==> config.mk <==
export PLATFORM = ihp-sg13g2
export DESIGN_NAME = text_cursor_ctrl
export DESIGN_NICKNAME = d
export VERILOG_FILES = /design/src/rtl/text_cursor_ctrl.sv
export SDC_FILE = /design/constraint.sdc
export NUM_CORES = 1
export LEC_CHECK = 0
export ABC_AREA = 1
export CELL_PAD_IN_SITES_DETAIL_PLACEMENT = 1
export CELL_PAD_IN_SITES_GLOBAL_PLACEMENT = 1
export CORE_UTILIZATION = 51
export CTS_CLUSTER_SIZE = 6
export DETAILED_ROUTE_END_ITERATION = 16
export DONT_BUFFER_PORTS = 1
export PLACE_DENSITY = 0.87
export SYNTH_ARGS = -nofsm -noshare
export SYNTH_HDL_FRONTEND = slang
export SYNTH_SLANG_ARGS = --single-unit
==> constraint.sdc <==
create_clock -name clk -period 2.35 [get_ports clk]
set_clock_uncertainty 0.1 [all_clocks]
set_input_delay 0.235 -clock clk [delete_from_list [all_inputs] [get_ports clk]]
set_output_delay 0.235 -clock clk [all_outputs]
set_load 0.005 [all_outputs]
==> src/rtl/text_cursor_ctrl.sv <==
// Character-terminal cursor engine: turns a byte stream into text-RAM writes at a
// moving cursor, with CR/LF/backspace handling, optional ring-buffer scrolling and clear.
module text_cursor_ctrl #(
    parameter int         COLS      = 32,
    parameter int         ROWS      = 4,
    parameter int         COL_W     = 5,
    parameter int         ROW_W     = 2,
    parameter int         CRLF_MODE = 1,
    parameter int         SCROLL    = 0,
    parameter logic [7:0] BLANK     = 8'h20
) (
    input  logic             clk,
    input  logic             reset,
    input  logic             in_valid,
    input  logic [7:0]       in_data,
    output logic             in_ready,
    input  logic             clr,
    output logic             wr_en,
    output logic [ROW_W-1:0] wr_row,
    output logic [COL_W-1:0] wr_col,
    output logic [7:0]       wr_data,
    output logic [ROW_W-1:0] cur_row,
    output logic [COL_W-1:0] cur_col,
    output logic [ROW_W-1:0] top_row,
    output logic             busy
);

    localparam logic [1:0] ST_IDLE     = 2'd0;
    localparam logic [1:0] ST_CLR_LINE = 2'd1;
    localparam logic [1:0] ST_CLR_ALL  = 2'd2;

    localparam logic [COL_W-1:0] COL_ZERO = COL_W'(32'sd0);
    localparam logic [COL_W-1:0] COL_ONE  = COL_W'(32'sd1);
    localparam logic [COL_W-1:0] COL_LAST = COL_W'(COLS - 32'sd1);
    localparam logic [ROW_W-1:0] ROW_ZERO = ROW_W'(32'sd0);
    localparam logic [ROW_W-1:0] ROW_ONE  = ROW_W'(32'sd1);
    localparam logic [ROW_W-1:0] ROW_LAST = ROW_W'(ROWS - 32'sd1);

    localparam logic CRLF_EN   = (CRLF_MODE != 32'sd0);
    localparam logic SCROLL_EN = (SCROLL != 32'sd0);

    // Row arithmetic wraps explicitly so ROWS need not be a power of two.
    function automatic logic [ROW_W-1:0] row_next(input logic [ROW_W-1:0] r);
        row_next = (r == ROW_LAST) ? ROW_ZERO : (r + ROW_ONE);
    endfunction

    function automatic logic [ROW_W-1:0] row_prev(input logic [ROW_W-1:0] r);
        row_prev = (r == ROW_ZERO) ? ROW_LAST : (r - ROW_ONE);
    endfunction

    logic [1:0]       state_r;
    logic [ROW_W-1:0] cur_row_r;
    logic [COL_W-1:0] cur_col_r;
    logic [ROW_W-1:0] top_row_r;
    logic [ROW_W-1:0] swp_row_r;
    logic [COL_W-1:0] swp_col_r;
    logic             wr_en_r;
    logic [ROW_W-1:0] wr_row_r;
    logic [COL_W-1:0] wr_col_r;
    logic [7:0]       wr_data_r;
    logic             in_ready_r;
    logic             busy_r;

    logic [1:0]       state_nxt_s;
    logic [ROW_W-1:0] cur_row_nxt_s;
    logic [COL_W-1:0] cur_col_nxt_s;
    logic [ROW_W-1:0] top_row_nxt_s;
    logic [ROW_W-1:0] swp_row_nxt_s;
    logic [COL_W-1:0] swp_col_nxt_s;
    logic             wr_en_nxt_s;
    logic [ROW_W-1:0] wr_row_nxt_s;
    logic [COL_W-1:0] wr_col_nxt_s;
    logic [7:0]       wr_data_nxt_s;

    logic             is_print_s;
    logic             is_lf_s;
    logic             is_cr_s;
    logic             do_nl_s;
    logic             do_cr_s;
    logic             do_bs_s;
    logic             on_bottom_s;
    logic [ROW_W-1:0] nl_row_s;
    logic [ROW_W-1:0] nl_top_s;

    assign is_print_s = (in_data >= 8'h20) && (in_data <= 8'h7E);
    assign is_lf_s    = (in_data == 8'h0A);
    assign is_cr_s    = (in_data == 8'h0D);
    assign do_nl_s    = (is_print_s && (cur_col_r == COL_LAST)) || is_lf_s || (is_cr_s && CRLF_EN);
    assign do_cr_s    = is_cr_s && !CRLF_EN;
    assign do_bs_s    = (in_data == 8'h08) && (cur_col_r != COL_ZERO);

    // On the bottom screen row a newline scrolls: the old top row becomes the new bottom.
    assign on_bottom_s = SCROLL_EN && (cur_row_r == row_prev(top_row_r));
    assign nl_row_s    = on_bottom_s ? top_row_r : row_next(cur_row_r);
    assign nl_top_s    = on_bottom_s ? row_next(top_row_r) : top_row_r;

    // Next-state logic for cursor, scroll offset, clear sweeps and the write port.
    always_comb begin
        state_nxt_s   = state_r;
        cur_row_nxt_s = cur_row_r;
        cur_col_nxt_s = cur_col_r;
        top_row_nxt_s = top_row_r;
        swp_row_nxt_s = swp_row_r;
        swp_col_nxt_s = swp_col_r;
        wr_en_nxt_s   = 1'b0;
        wr_row_nxt_s  = wr_row_r;
        wr_col_nxt_s  = wr_col_r;
        wr_data_nxt_s = wr_data_r;
        if (clr) begin
            state_nxt_s   = ST_CLR_ALL;
            cur_row_nxt_s = ROW_ZERO;
            cur_col_nxt_s = COL_ZERO;
            top_row_nxt_s = ROW_ZERO;
            swp_row_nxt_s = ROW_ZERO;
            swp_col_nxt_s = COL_ZERO;
        end else begin
            case (state_r)
                ST_IDLE: begin
                    if (in_valid) begin
                        if (is_print_s) begin
                            wr_en_nxt_s   = 1'b1;
                            wr_row_nxt_s  = cur_row_r;
                            wr_col_nxt_s  = cur_col_r;
                            wr_data_nxt_s = in_data;
                        end else if (do_bs_s) begin
                            wr_en_nxt_s   = 1'b1;
                            wr_row_nxt_s  = cur_row_r;
                            wr_col_nxt_s  = cur_col_r - COL_ONE;
                            wr_data_nxt_s = BLANK;
                        end else begin
                            wr_en_nxt_s   = 1'b0;
                        end
                        if (do_nl_s) begin
                            cur_col_nxt_s = COL_ZERO;
                            cur_row_nxt_s = nl_row_s;
                            top_row_nxt_s = nl_top_s;
                            swp_col_nxt_s = COL_ZERO;
                            state_nxt_s   = on_bottom_s ? ST_CLR_LINE : ST_IDLE;
                        end else if (is_print_s) begin
                            cur_col_nxt_s = cur_col_r + COL_ONE;
                        end else if (do_bs_s) begin
                            cur_col_nxt_s = cur_col_r - COL_ONE;
                        end else if (do_cr_s) begin
                            cur_col_nxt_s = COL_ZERO;
                        end else begin
                            cur_col_nxt_s = cur_col_r;
                        end
                    end else begin
                        wr_en_nxt_s = 1'b0;
                    end
                end
                ST_CLR_LINE: begin
                    // The cursor sits on the freshly exposed row, so it names the row to blank.
                    wr_en_nxt_s   = 1'b1;
                    wr_row_nxt_s  = cur_row_r;
                    wr_col_nxt_s  = swp_col_r;
                    wr_data_nxt_s = BLANK;
                    if (swp_col_r == COL_LAST) begin
                        swp_col_nxt_s = COL_ZERO;
                        state_nxt_s   = ST_IDLE;
                    end else begin
                        swp_col_nxt_s = swp_col_r + COL_ONE;
                    end
                end
                ST_CLR_ALL: begin
                    wr_en_nxt_s   = 1'b1;
                    wr_row_nxt_s  = swp_row_r;
                    wr_col_nxt_s  = swp_col_r;
                    wr_data_nxt_s = BLANK;
                    if (swp_col_r == COL_LAST) begin
                        swp_col_nxt_s = COL_ZERO;
                        if (swp_row_r == ROW_LAST) begin
                            swp_row_nxt_s = ROW_ZERO;
                            state_nxt_s   = ST_IDLE;
                        end else begin
                            swp_row_nxt_s = swp_row_r + ROW_ONE;
                        end
                    end else begin
                        swp_col_nxt_s = swp_col_r + COL_ONE;
                    end
                end
                default: begin
                    state_nxt_s = ST_IDLE;
                end
            endcase
        end
    end

    // State and output registers; handshake flags are derived from the next state.
    always_ff @(posedge clk or posedge reset) begin
        if (reset) begin
            state_r    <= ST_IDLE;
            cur_row_r  <= ROW_ZERO;
            cur_col_r  <= COL_ZERO;
            top_row_r  <= ROW_ZERO;
            swp_row_r  <= ROW_ZERO;
            swp_col_r  <= COL_ZERO;
            wr_en_r    <= 1'b0;
            wr_row_r   <= ROW_ZERO;
            wr_col_r   <= COL_ZERO;
            wr_data_r  <= 8'h00;
            in_ready_r <= 1'b1;
            busy_r     <= 1'b0;
        end else begin
            state_r    <= state_nxt_s;
            cur_row_r  <= cur_row_nxt_s;
            cur_col_r  <= cur_col_nxt_s;
            top_row_r  <= top_row_nxt_s;
            swp_row_r  <= swp_row_nxt_s;
            swp_col_r  <= swp_col_nxt_s;
            wr_en_r    <= wr_en_nxt_s;
            wr_row_r   <= wr_row_nxt_s;
            wr_col_r   <= wr_col_nxt_s;
            wr_data_r  <= wr_data_nxt_s;
            in_ready_r <= (state_nxt_s == ST_IDLE);
            busy_r     <= (state_nxt_s != ST_IDLE);
        end
    end

    assign in_ready = in_ready_r;
    assign busy     = busy_r;
    assign wr_en    = wr_en_r;
    assign wr_row   = wr_row_r;
    assign wr_col   = wr_col_r;
    assign wr_data  = wr_data_r;
    assign cur_row  = cur_row_r;
    assign cur_col  = cur_col_r;
    assign top_row  = top_row_r;

endmodule

**Word level (Yosys, flattened, before mapping)**

Cells that the tools add are included.

- Word-level logic and storage cells: 102
- Register bits: 36
- Input bits: 12
- Output and inout port bits: 27

- Reduce and logical (&&, ||, !) cells: 25
- Add/sub/neg operators: 5
- $lt $le $gt $ge: 2
- Equal/unequal tests: 13
- Multiplexer cells: 44
- Bitwise operators: 1

Operators with widths:

| kind | count |
|---|---|
| 5-bit 2-to-1 mux | 12 |
| 2-bit 2-to-1 mux | 19 |
| 8-bit by 4-bit == test with 1-bit output, second input constant | 3 |
| 8-bit 2-to-1 mux | 3 |
| 5-bit case mux with 2 select lines | 2 |
| 8-bit case mux with 2 select lines | 1 |
| 2-bit nonzero test | 7 |
| 2-bit case mux with 3 select lines | 2 |
| 5-bit by 1-bit adder with 5-bit output, second input constant | 2 |
| 5-bit == test, second input constant | 2 |
| 3-bit inequality test, second input constant | 3 |
| 3-bit AND reduction | 3 |
| 8-bit by 6-bit >= comparator with 1-bit output, second input constant | 1 |
| 8-bit by 7-bit <= comparator with 1-bit output, second input constant | 1 |
| 4-bit AND reduction | 2 |
| 2-bit == test, second input constant | 3 |
| 3-bit nonzero test | 2 |
| 5-bit nonzero test | 1 |
| 5-bit by 1-bit subtractor with 5-bit output, second input constant | 1 |
| 2-bit by 1-bit adder with 2-bit output, second input constant | 2 |
| 2-bit logical NOT | 2 |
| 1-bit 2-to-1 mux | 4 |
| 4-bit nonzero test | 1 |
| 1-bit logical AND | 3 |
| 7 further kinds | 8 |

**Logic depth before layout (Yosys ltp)**

Gate-level depths: netlist of run 1.

- Depth after elaboration: 10
- Gate-level depth with buffers: 11
- Gate-level depth less buffers: 11

**Worst setup path after synthesis of run 1**

No wires, ideal clock.

- Kind: input -> register
- From: in in_data[2]
- To: reg wr_col_r[0], in the netlist wr_col[0]
- Data arrival time: 990 ps
- Stages: 9
- Setup slack: 1132 ps
- Setup time: 128 ps
- Path through: nand2b_1 -> nor3_2 -> nand2b_1 -> o21ai_1 -> nand2_1 -> nand2_1 -> nand2_2 -> buf_8 -> o21ai_1

- Cells in the longest elaborated chain, start to end: 5
- Elaborated cells between the ends (all ways): 10

Ends and longest elaborated chain:

| item | RTL line | text |
|---|---|---|
| start, declared | 15 | `input logic [7:0] in_data,` |
| 8-bit by 6-bit >= comparator with 1-bit output or 8-bit by 7-bit <= comparator with 1-bit output (tied branches) | 85 | `assign is_print_s = (in_data >= 8'h20) && (in_data <= 8'h7E);` |
| 1-bit logical AND | 85 |  |
| 5-bit 2-to-1 mux | 120 | `if (is_print_s) begin` |
| 5-bit 2-to-1 mux | 119 | `if (in_valid) begin` |
| 5-bit case mux with 2 select lines | 117 | `case (state_r)` |
| end signal, assigned | 213 | `wr_col_r <= wr_col_nxt_s;` |
| end, declared | 59 | `logic [COL_W-1:0] wr_col_r;` |

Several ways; a longest one is shown, not always the timed one. The select of a mux whose other input is x is not followed.
A chain may end at the register's enable or synchronous reset.

**Worst setup path in the final report of run 1**

- From: reg cur_col_r[1], in the netlist cur_col[1]
- To: reg wr_data_r[6], in the netlist wr_data[6]

- Cells in the longest elaborated chain, start to end: 4

Ends and longest elaborated chain:

| item | RTL line | text |
|---|---|---|
| start, declared | 53 | `logic [COL_W-1:0] cur_col_r;` |
| start signal, assigned | 207 | `cur_col_r <= cur_col_nxt_s;` |
| 5-bit nonzero test | 90 | `assign do_bs_s = (in_data == 8'h08) && (cur_col_r != COL_ZERO);` |
| 1-bit logical AND | 90 |  |
| 3-bit inequality test (no line) | n/a |  |
| 4-bit AND reduction (no line) | n/a |  |
| end signal, assigned | 214 | `wr_data_r <= wr_data_nxt_s;` |
| end, declared | 60 | `logic [7:0] wr_data_r;` |

No other way between the ends.

==> results.sh, run 1 <==
export IMPL_synth_ff_latch_count=33
export IMPL_cts_root_buf="buf_4"
export IMPL_route_vias_total=1595
export IMPL_outcome="finished, final reports clean"
export IMPL_route_detailed_wl_per_inst_microns=26.0
export IMPL_crit_reg2reg_capture="wr_data[6]$_DFFE_PP0P_"
export IMPL_cp_start_kind="flip-flop"
export IMPL_die_width_microns=116
export IMPL_critical_path_startpoint="cur_col[1]$_DFFE_PP0P_"
export IMPL_synth_cell_area_sq_um=3340
export IMPL_tap_cells=0
export IMPL_drt_iter0_drc=81
export IMPL_drc=0
export IMPL_detail_route_wirelength_microns=6740
export IMPL_finalInstanceArea_sq_um=3530
export IMPL_period_minus_slack_ns=1.71
export IMPL_min_from="in_data[3]"
export IMPL_postSynthAreaPerCell_sq_um=14.1
export IMPL_cts_repair_resize_count=0
export IMPL_timing_max_cap_violations=0
export IMPL_detailed_place_area_sq_um=3350
export IMPL_reg2regPathDepth=11
export IMPL_worstSetupEndpointType="flip-flop"
export IMPL_nFillCells=471
export IMPL_gp_congestion=0.493
export IMPL_buffer_ports_inserted=0
export IMPL_placed_cells=242
export IMPL_core_area_sq_um=6400
export IMPL_ys_seq_area_share_pct=48.4
export IMPL_setup_tns_ns=0
export IMPL_grt_ovfl_total=0
export IMPL_total_leakage_power_nw=163
export IMPL_layout_commonest_cell="nand2_1"
export IMPL_setup_viol_count_final=0
export IMPL_detailedRoute_firstPassIterationCount=4
export IMPL_synthFlopType="dfrbpq_1"
export IMPL_clk_path_buf_depth=2
export IMPL_syn2layout_area_growth_pct=5.65
export IMPL_diodes=0
export IMPL_final_util_pct=55.2
export IMPL_final_cells=259
export IMPL_row_count=21
export IMPL_reg2reg_setup_slack_ns=0.64
export IMPL_holdPathStages=2
export IMPL_antenna_violations_before_repair=0
export IMPL_cp_cell_instances="nor2_2 -> nand3_1 -> nor2_1 -> o21ai_1 -> nand2_1 -> nand2_1 -> nand2_2 -> buf_1 -> buf_1 -> inv_2 -> o21ai_1"
export IMPL_critical_path_slowest_cell="dfrbpq_1"
export IMPL_worst_path_max_fanout=8
export IMPL_synth_warnings=1
export IMPL_period_share_pct=72.8
export IMPL_grt_pass1_wl_microns=10900
export IMPL_drive_above_1_share_pct=9.27
export IMPL_critPathRequiredTime_ns=2.35
export IMPL_vdd_ir_drop_worst_mv=3.47
export IMPL_grt_pass1_vias=1737
export IMPL_cts_tree="done"
export IMPL_largest_net_degree_at_the_start_of_global_routing=9
export IMPL_relSlewSlack_pct=89.2
export IMPL_final_net_count=266
export IMPL_critPathMaxStageDelay_ns=0.25
export IMPL_die_area_sq_um=13400
export IMPL_timing_hold_worst_endpoint="wr_data[3]$_DFFE_PP0P_"
export IMPL_htree_levels=3
export IMPL_crit_reg2reg_launch="cur_col[1]$_DFFE_PP0P_"
export IMPL_tritoncts_buffer_count=9
export IMPL_tritoncts_num_sinks=33
export IMPL_yosysUniqueCellTypes=26
export IMPL_layout_area_seq_sq_um=1620
export IMPL_globalRouteTotalUtil_pct=7.35
export IMPL_final_antenna_net_count=0
export IMPL_floorplan_die_height_microns=116
export IMPL_clock_fmax_mhz=585
export IMPL_timing_hold_violations_final=0
export IMPL_total_power_density_per_cell_area_nw_per_um2=355
export IMPL_clock_latency_ns=0.23
export IMPL_detailed_place_hpwl_microns=5310
export IMPL_initial_utilization_pct=52.2
export IMPL_multiInputGateArea_sq_um=1500
export IMPL_worstPathArrival_ns=1.71
export IMPL_design_portCount=39
export IMPL_timing_setup_critical_path_class="flip-flop to flip-flop"
export IMPL_max_slew_worst_pin_slew_ns=0.270
export IMPL_syn_instance_count=237
export IMPL_clk_transition_reported_paths_ns=0.05
export IMPL_holdCritPathClass="input port to flip-flop"
export IMPL_drv_fanout=0
export IMPL_setup_repair_after_global_routing_missed_its_margin="false"
export IMPL_routed_via_density=6.16
export IMPL_layout_cells_most_common_list="65 x nand2_1, 33 x dfrbpq_1, 28 x inv_1, 26 x o21ai_1, 18 x a21oi_1"
export IMPL_maxSlewViolCount=0
synthesized netlist by cell type, drive strengths merged (4+ instances only):
library cell	n	share of area (%)
a22oi	5	1.6
inv	23	3.9
o21ai	26	7.1
nand3	11	3.0
nor2	17	4.2
buf	7	2.6
xnor2	4	1.7
nand2b	7	1.9
a21oi	19	5.3
nor3	4	1.3
nor2b	5	1.4
dfrbpq	33	48
nand2	70	16
worst max-delay path: cells and delay by family, from the launching register on:
kind / cells / cell delay, ns
flops: 1 / 0.25
simple gates: 6 / 0.58
compound gates: 2 / 0.21
buf+inv: 3 / 0.43
area by class of cell:
cell class / count / share of cell area (%)
clock buffers: 9 / 3.70
multi-input cells: 173 / 42.6
inverters: 23 / 3.65
flip-flops and latches: 33 / 45.8
clock inverters: 7 / 1.08
repair buffers: 11 / 2.57
tie cells: 3 / 0.617
per-stage QoR:
stage	total power [mW]	hold slack (ns)	setup slack (ns)
final	1.25	0.0174	0.640
after detailed placement	0.968	0.198	0.692
after global placement	0.963	0.187	0.777
after CTS	1.26	0.00863	0.639
after floorplan	0.934	0.172	1.13
after global routing	1.31	0.00471	0.445
power by group:
part	internal, mW	switching, mW
Sequential	0.804	0.0328
Clock	0.149	0.143
Combinational	0.0464	0.0783
Total	0.999	0.254
timing repair:
| action | in CTS | in global routing |
|---|---|---|
| hold endpoints to repair | 0 | 1 |
| hold buffers | 0 | 1 |
| setup endpoints to repair | 0 | 0 |
| setup buffers | 0 | 0 |
kinds of logic after synthesis:
| group | share of synthesized area [%] |
|---|---|
| and+or+nand+nor | 28.8 |
| AOI/OAI and AO/OA | 14.0 |
| DFF | 48.4 |
| buffers and inverters | 6.41 |
| xor gates and xnor gates | 2.17 |
| other | 0.217 |
flip-flops by register name, summed over array words and instances, names as in the netlist:
signal     cells
busy           1
cur_col        5
cur_row        2
in_ready       1
state_r        2
swp_col_r      5
swp_row_r      2
wr_col         5
wr_data        7
wr_en          1
wr_row         2
worst max path at each step:
stage	end	slack [ns]
5_1_grt	wr_data[6]$_DFFE_PP0P_	0.45
2_1_floorplan	wr_col[0]$_DFFE_PP0P_	1.13
3_3_place_gp	wr_data[6]$_DFFE_PP0P_	0.78
6_report	wr_data[6]$_DFFE_PP0P_	0.64
4_1_cts	wr_data[6]$_DFFE_PP0P_	0.64
3_5_place_dp	wr_data[6]$_DFFE_PP0P_	0.69
routing by layer:
metal   routed length (microns)  vias to the layer above  GRT usage [%]  share of wire (%)
Metal5                        0                        -              0                  0
Metal4                       63                        0              0               0.94
Metal3                     3200                       14           11.9                 48
Metal2                     3470                      747           18.4                 52
Metal1                        -                      834              -                  -
No activity file was read; power rests on OpenSTA's default activity.
==> run 2: changes to the inputs <==
Settings changed: CORE_UTILIZATION 51 to 43, PLACE_DENSITY 0.87 to 0.78.
Clock period 2.35 ns to 1.4 ns, I/O delays scaled along.
==> run 2 against run 1 <==
Effect of this change:
- sequential cell count is the same
- routed wire length grew 4.5%
- non-clock buffer count grew 21
- fmax grew 31%
- utilization shrank 3.6 points
- register-to-register slack lost 0.55 ns
- clock power grew 68%
- global-route usage shrank 0.64 points
- worst setup slack lost 0.55 ns
- sequential power grew 66%
- clock-buffer cell count is the same
- combinational power grew 99%
- highest routed layer unchanged
==> results.sh, run 2 (synthesis gave the netlist of run 1 again) <==
export IMPL_outcome="finished, final reports clean"
export IMPL_globalRouteTotalUtil_pct=6.70
export IMPL_finalInstanceArea_sq_um=3760
export IMPL_timing_setup_critical_path_class="flip-flop to flip-flop"
export IMPL_final_util_pct=51.5
export IMPL_layout_commonest_cell="nand2_1"
export IMPL_timing_max_cap_violations=0
export IMPL_period_share_pct=93.6
export IMPL_worstPathArrival_ns=1.31
export IMPL_drv_fanout=0
export IMPL_period_minus_slack_ns=1.31
export IMPL_buffer_ports_inserted=0
export IMPL_vdd_ir_drop_worst_mv=3.30
export IMPL_power_total_mw=2.14
export IMPL_relSlewSlack_pct=89.9
export IMPL_timing_hold_worst_endpoint="wr_data[0]$_DFFE_PP0P_"
export IMPL_setup_repair_after_global_routing_missed_its_margin="true"
export IMPL_setup_viol_count_final=0
export IMPL_clock_fmax_mhz=764
export IMPL_routed_via_density=5.78
export IMPL_clock_latency_ns=0.23
export IMPL_total_power_density_per_cell_area_nw_per_um2=568
export IMPL_detailed_place_hpwl_microns=5360
export IMPL_antenna_violations_before_repair=0
export IMPL_dpl_worst_slack_ns=0.0558
export IMPL_crit_reg2reg_capture="wr_data[2]$_DFFE_PP0P_"
export IMPL_grt_ovfl_total=0
export IMPL_clk_transition_reported_paths_ns=0.04
export IMPL_cp_start_kind="flip-flop"
export IMPL_max_slew_worst_pin_slew_ns=0.252
export IMPL_htree_levels=3
export IMPL_layout_cells_most_common_list="64 x nand2_1, 32 x dfrbpq_1, 28 x inv_1, 26 x o21ai_1, 22 x buf_1"
export IMPL_largest_register_ffs=7
export IMPL_reg2regPathDepth=10
export IMPL_critical_path_startpoint="cur_col[2]$_DFFE_PP0P_"
export IMPL_initial_utilization_pct=45.8
export IMPL_design_portCount=39
export IMPL_critPathRequiredTime_ns=1.40
export IMPL_die_width_microns=123
export IMPL_reg2reg_setup_slack_ns=0.09
export IMPL_gp_congestion=0.488
export IMPL_die_area_sq_um=15200
export IMPL_worst_slack_ns=0.0903
export IMPL_final_net_count=287
export IMPL_nFillCells=536
export IMPL_maxSlewViolCount=0
export IMPL_tap_cells=0
export IMPL_detail_route_wirelength_microns=7040
export IMPL_min_from="clr"
export IMPL_worstSetupEndpointType="flip-flop"
export IMPL_row_count=22
export IMPL_timing_hold_violations_final=0
export IMPL_drc=0
export IMPL_tritoncts_buffer_count=9
export IMPL_power_switching_fraction_pct=20.3
export IMPL_holdPathStages=3
export IMPL_cts_root_buf="buf_4"
export IMPL_route_vias_total=1618
export IMPL_layout_area_seq_sq_um=1620
export IMPL_relative_contribution_of_sequential_cells_to_total_power_pct=65.3
export IMPL_crit_reg2reg_launch="cur_col[2]$_DFFE_PP0P_"
export IMPL_drt_iter0_drc=90
export IMPL_detailedRoute_firstPassIterationCount=4
export IMPL_clk_path_buf_depth=2
export IMPL_grt_pass1_vias=1667
export IMPL_power_frac_clock_pct=23.1
export IMPL_largest_net_degree_at_the_start_of_global_routing=9
export IMPL_detailed_place_area_sq_um=3440
export IMPL_core_area_sq_um=7300
export IMPL_intPower_mw=1.70
export IMPL_combinationalPowerShare_pct=11.7
export IMPL_grt_pass1_wl_microns=11300
export IMPL_syn2layout_area_growth_pct=12.6
export IMPL_floorplan_die_height_microns=123
export IMPL_total_leakage_power_nw=207
export IMPL_route_detailed_wl_per_inst_microns=25.2
export IMPL_worst_path_max_fanout=7
export IMPL_multiInputGateArea_sq_um=1510
export IMPL_holdCritPathClass="input port to flip-flop"
export IMPL_diodes=0
export IMPL_cts_tree="done"
export IMPL_drive_above_1_share_pct=10.0
export IMPL_whs_ns=0.0202
export IMPL_final_antenna_net_count=0
export IMPL_total_switching_power_mw=0.433
export IMPL_tritoncts_num_sinks=33
[run 2: how the worst max path moves through the flow]
stage / endpoint / slack (ns) / cells after the start
detailed placement: wr_row[1]$_DFFE_PP0P_ / 0.06 / 10
CTS: wr_row[1]$_DFFE_PP0P_ / 0.03 / 10
floorplan: wr_col[0]$_DFFE_PP0P_ / 0.21 / 10
global route: wr_data[2]$_DFFE_PP0P_ / -0.02 / 10
finish: wr_data[2]$_DFFE_PP0P_ / 0.09 / 10
global placement: wr_col[1]$_DFFE_PP0P_ / 0.10 / 10
[run 2: power groups by stage]
stage | clock network (mW) | logic [mW] | registers [mW]
floorplan | 0 | 0.170 | 1.40
global placement | 0 | 0.224 | 1.41
detailed placement | 0 | 0.230 | 1.41
CTS | 0.503 | 0.244 | 1.40
global route | 0.544 | 0.280 | 1.40
finish | 0.492 | 0.249 | 1.39
[run 2: layout make-up]
class | count | share of cell area [%]
Sequential cell | 33 | 43.0
Clock buffer | 9 | 3.47
Inverter | 23 | 3.42
Timing Repair Buffer | 32 | 8.34
Multi-Input combinational cell | 173 | 40.2
Tie cell | 3 | 0.579
Clock inverter | 7 | 1.01
[run 2: per-stage QoR]
step	setup TNS (ns)	instances
2_1_floorplan	0	239
5_1_grt	-0.0462	280
4_1_cts	0	278
6_report	0	280
3_3_place_gp	0	255
3_5_place_dp	0	255
[run 2: repair_timing]
action                     4_1_cts  5_1_grt
setup buffers                    0        1
gates resized for setup          0        6
setup endpoints to repair        0       25
hold endpoints to repair         8        1
hold buffers                     7        1
[run 2: worst max-delay path, cell delays in order (launching register included)]
cell      delay, ns
dfrbpq_1       0.21
inv_2          0.08
nand3_1        0.11
nor2_1         0.09
o21ai_1        0.12
nand2_1        0.06
nand2_1        0.06
nand2_2        0.08
buf_2          0.12
nand2_1        0.09
o21ai_1        0.05
[run 2: layer usage]
layer,GRT usage [%],vias to the layer above,routed length (microns),share of wire (%)
Metal5,0,-,0,0
Metal4,0,0,121,1.7
Metal3,10.1,18,3090,44
Metal2,17.7,725,3830,54
Metal1,-,875,-,-
==> run 3: changes to the inputs <==
Settings changed: ABC_AREA 1 to unset, CORE_UTILIZATION 43 to 45, MAX_ROUTING_LAYER set to Metal4, PLACE_DENSITY 0.78 to 0.79, TNS_END_PERCENT set to 20.
==> run 3 against run 2 <==
Effect of this change:
- worst setup slack worse by 0.040 ns
- clock-buffer cell count did not move
- sequential cell count unchanged
- sequential power is essentially flat
- utilization decreased by 1.4 points
- first-iteration DRC count decreased by 10%
- largest cell class is now multi-input combinational cells
- largest power group unchanged
==> results.sh, run 3 <==
export IMPL_outcome="finished, final reports clean"
export IMPL_detailed_place_area_sq_um=3510
export IMPL_syn2layout_area_growth_pct=8.82
export IMPL_clk_path_buf_depth=2
export IMPL_detailedRoute_firstPassIterationCount=3
export IMPL_metal4WireLength_microns=30
export IMPL_drc=0
export IMPL_cp_start_kind="flip-flop"
export IMPL_globalRouteTotalUtil_pct=8.42
export IMPL_layout_commonest_cell="dfrbpq_1"
export IMPL_ys_top_cells_by_count="33 x dfrbpq_1, 19 x mux2_1, 18 x nor2_1, 14 x a21oi_1"
export IMPL_final_net_count=249
export IMPL_detail_route_wirelength_microns=6430
export IMPL_finalInstanceArea_sq_um=3830
export IMPL_ys_seq_area_share_pct=46.0
export IMPL_drt_metal2_wl_microns=3610
export IMPL_setup_viol_count_final=0
export IMPL_grt_pass1_vias=1592
export IMPL_synthFlopType="dfrbpq_1"
export IMPL_total_leakage_power_nw=232
export IMPL_tritoncts_buffer_count=9
export IMPL_max_slew_worst_pin_slew_ns=0.273
export IMPL_die_area_sq_um=15200
export IMPL_largest_net_degree_at_the_start_of_global_routing=12
export IMPL_maxSlewViolCount=0
export IMPL_yosysUniqueCellTypes=35
export IMPL_grt_ovfl_total=0
export IMPL_die_width_microns=123
export IMPL_total_power_density_per_cell_area_nw_per_um2=559
export IMPL_top_cell_type_by_total_area_after_synthesis="dfrbpq_1"
export IMPL_routed_via_density=6.18
export IMPL_period_minus_slack_ns=1.35
export IMPL_timing_max_cap_violations=0
export IMPL_clock_latency_ns=0.23
export IMPL_drt_iter0_drc=81
export IMPL_cts_tree="done"
export IMPL_final_util_pct=50.1
export IMPL_syn_instance_count=208
export IMPL_metal3WireLength_microns=2790
export IMPL_postSynthAreaPerCell_sq_um=16.9
export IMPL_antenna_violations_before_repair=0
export IMPL_critPathMaxStageDelay_ns=0.22
export IMPL_buffer_ports_inserted=0
export IMPL_route_detailed_wl_per_inst_microns=26.6
export IMPL_initial_utilization_pct=46.1
export IMPL_diodes=0
export IMPL_tritoncts_num_sinks=33
export IMPL_core_area_sq_um=7640
export IMPL_timing_hold_violations_final=0
export IMPL_critPathRequiredTime_ns=1.40
export IMPL_final_antenna_net_count=0
export IMPL_drv_fanout=0
export IMPL_cts_root_buf="buf_4"
export IMPL_grt_pass1_wl_microns=10300
export IMPL_final_cells=242
export IMPL_htree_levels=3
export IMPL_design_portCount=39
export IMPL_synth_warnings=1
export IMPL_clock_fmax_mhz=741
export IMPL_layout_cells_most_common_list="33 x dfrbpq_1, 19 x mux2_1, 18 x inv_1, 18 x nor2_1, 17 x buf_1"
export IMPL_floorplan_die_height_microns=123
export IMPL_route_vias_total=1495
export IMPL_drive_above_1_share_pct=8.26
export IMPL_worstPathArrival_ns=1.35
export IMPL_clk_transition_reported_paths_ns=0.05
export IMPL_worst_path_max_fanout=8
export IMPL_timing_setup_critical_path_class="flip-flop to flip-flop"
export IMPL_yosysTopAreaCellShare_pct=46.0
export IMPL_synth_ff_latch_count=33
export IMPL_ys_top_cells_by_area="dfrbpq_1 46%, mux2_1 9.8%, a21o_1 4.7%"
export IMPL_post_synth_top_count_cell="dfrbpq_1"
export IMPL_critical_path_slowest_cell="nor4_2"
export IMPL_relSlewSlack_pct=89.1
export IMPL_placed_cells=216
export IMPL_synth_cell_area_sq_um=3520
export IMPL_gp_congestion=0.584
export IMPL_setup_tns_ns=0
export IMPL_row_count=23
export IMPL_period_share_pct=96.4
export IMPL_worstSetupEndpointType="flip-flop"
export IMPL_tap_cells=0
export IMPL_detailed_place_hpwl_microns=4870
export IMPL_largest_register_ffs=7
export IMPL_worst_path_most_repeated_cell="nand2b_2"
export IMPL_holdCritPathClass="input port to flip-flop"
export IMPL_vdd_ir_drop_worst_mv=9.53
export IMPL_cp_cell_instances="nor4_2 -> nand2b_2 -> a21o_2 -> a21oi_2 -> nand2b_2 -> buf_4 -> mux2_1"
export IMPL_setup_repair_after_global_routing_missed_its_margin="true"
run 3: layout make-up:
class | instances | area (sq um)
tie cells | 3 | 21.8
flip-flops and latches | 33 | 1620
fillers | 523 | 3810
inverters | 11 | 59.9
clock buffers | 9 | 131
clock inverters | 7 | 38.1
repair buffers | 28 | 298
multi-input cells | 151 | 1660
run 3: stage by stage:
| step | power [mW] | setup WS (ns) | hold slack [ns] |
|---|---|---|---|
| after CTS | 2.14 | 0.0247 | 0.00178 |
| after floorplan | 1.59 | 0.0639 | 0.163 |
| after global placement | 1.63 | -0.0258 | 0.120 |
| final | 2.14 | 0.0505 | 0.0391 |
| after global routing | 2.24 | -0.0370 | 0.0307 |
| after detailed placement | 1.64 | -0.0141 | 0.122 |
run 3: worst max-delay path: cells and delay by family, from the launching register on:
kind / cells / cell delay, ns
and+or+nand+nor: 3 / 0.41
buffers and inverters: 1 / 0.12
muxes: 1 / 0.17
AOI/OAI and AO/OA: 2 / 0.23
DFF: 1 / 0.20
run 3: worst paths after layout:
| check | from | endpoint | depth (start not counted) | slack (ns) |
|---|---|---|---|---|
| setup / recovery | cur_col[0]$_DFFE_PP0P_ | wr_data[6]$_DFFE_PP0P_ | 7 | 0.05 |
| setup reg to reg | cur_col[0]$_DFFE_PP0P_ | wr_data[6]$_DFFE_PP0P_ | 7 | 0.05 |
| max in group asynchronous | reset | wr_col[3]$_DFFE_PP0P_ | 2 | 0.82 |
| hold reg to reg | swp_col_r[3]$_DFFE_PP0P_ | swp_col_r[3]$_DFFE_PP0P_ | 2 | 0.20 |
| hold / removal | in_data[5] | wr_data[5]$_DFFE_PP0P_ | 3 | 0.04 |
| min in group asynchronous | reset | cur_row[0]$_DFFE_PP0P_ | 1 | 0.07 |
run 3: cell families (layout without fill, tap and decap cells):
| kind of cell | after synthesis | count (layout) | synth area share [%] |
|---|---|---|---|
| simple gates | 80 | 80 | 21.0 |
| mux | 19 | 19 | 9.80 |
| flops | 33 | 33 | 46.0 |
| xor+xnor | 7 | 7 | 2.89 |
| compound gates | 45 | 45 | 13.6 |
| buf+inv | 23 | 55 | 6.55 |
| other cells | 1 | 3 | 0.206 |
run 3: report_power, final:
part	switching (mW)	total, mW	internal (mW)
Combinational	0.138	0.282	0.144
Sequential	0.0392	1.37	1.33
Clock	0.241	0.491	0.250
run 3: what timing repair did:
action | in CTS | in global routing
pin swaps | 1 | 2
setup buffers | 1 | 2
hold buffers | 4 | 2
resized for setup | 0 | 3
setup endpoints to repair | 2 | 21
hold endpoints to repair | 15 | 2
run 3: metal layers:
layer	global-route usage, %	part of all wire [%]
Metal3	9.30	43
Metal4	0	0.47
Metal2	15.7	56
Metal5	-	0
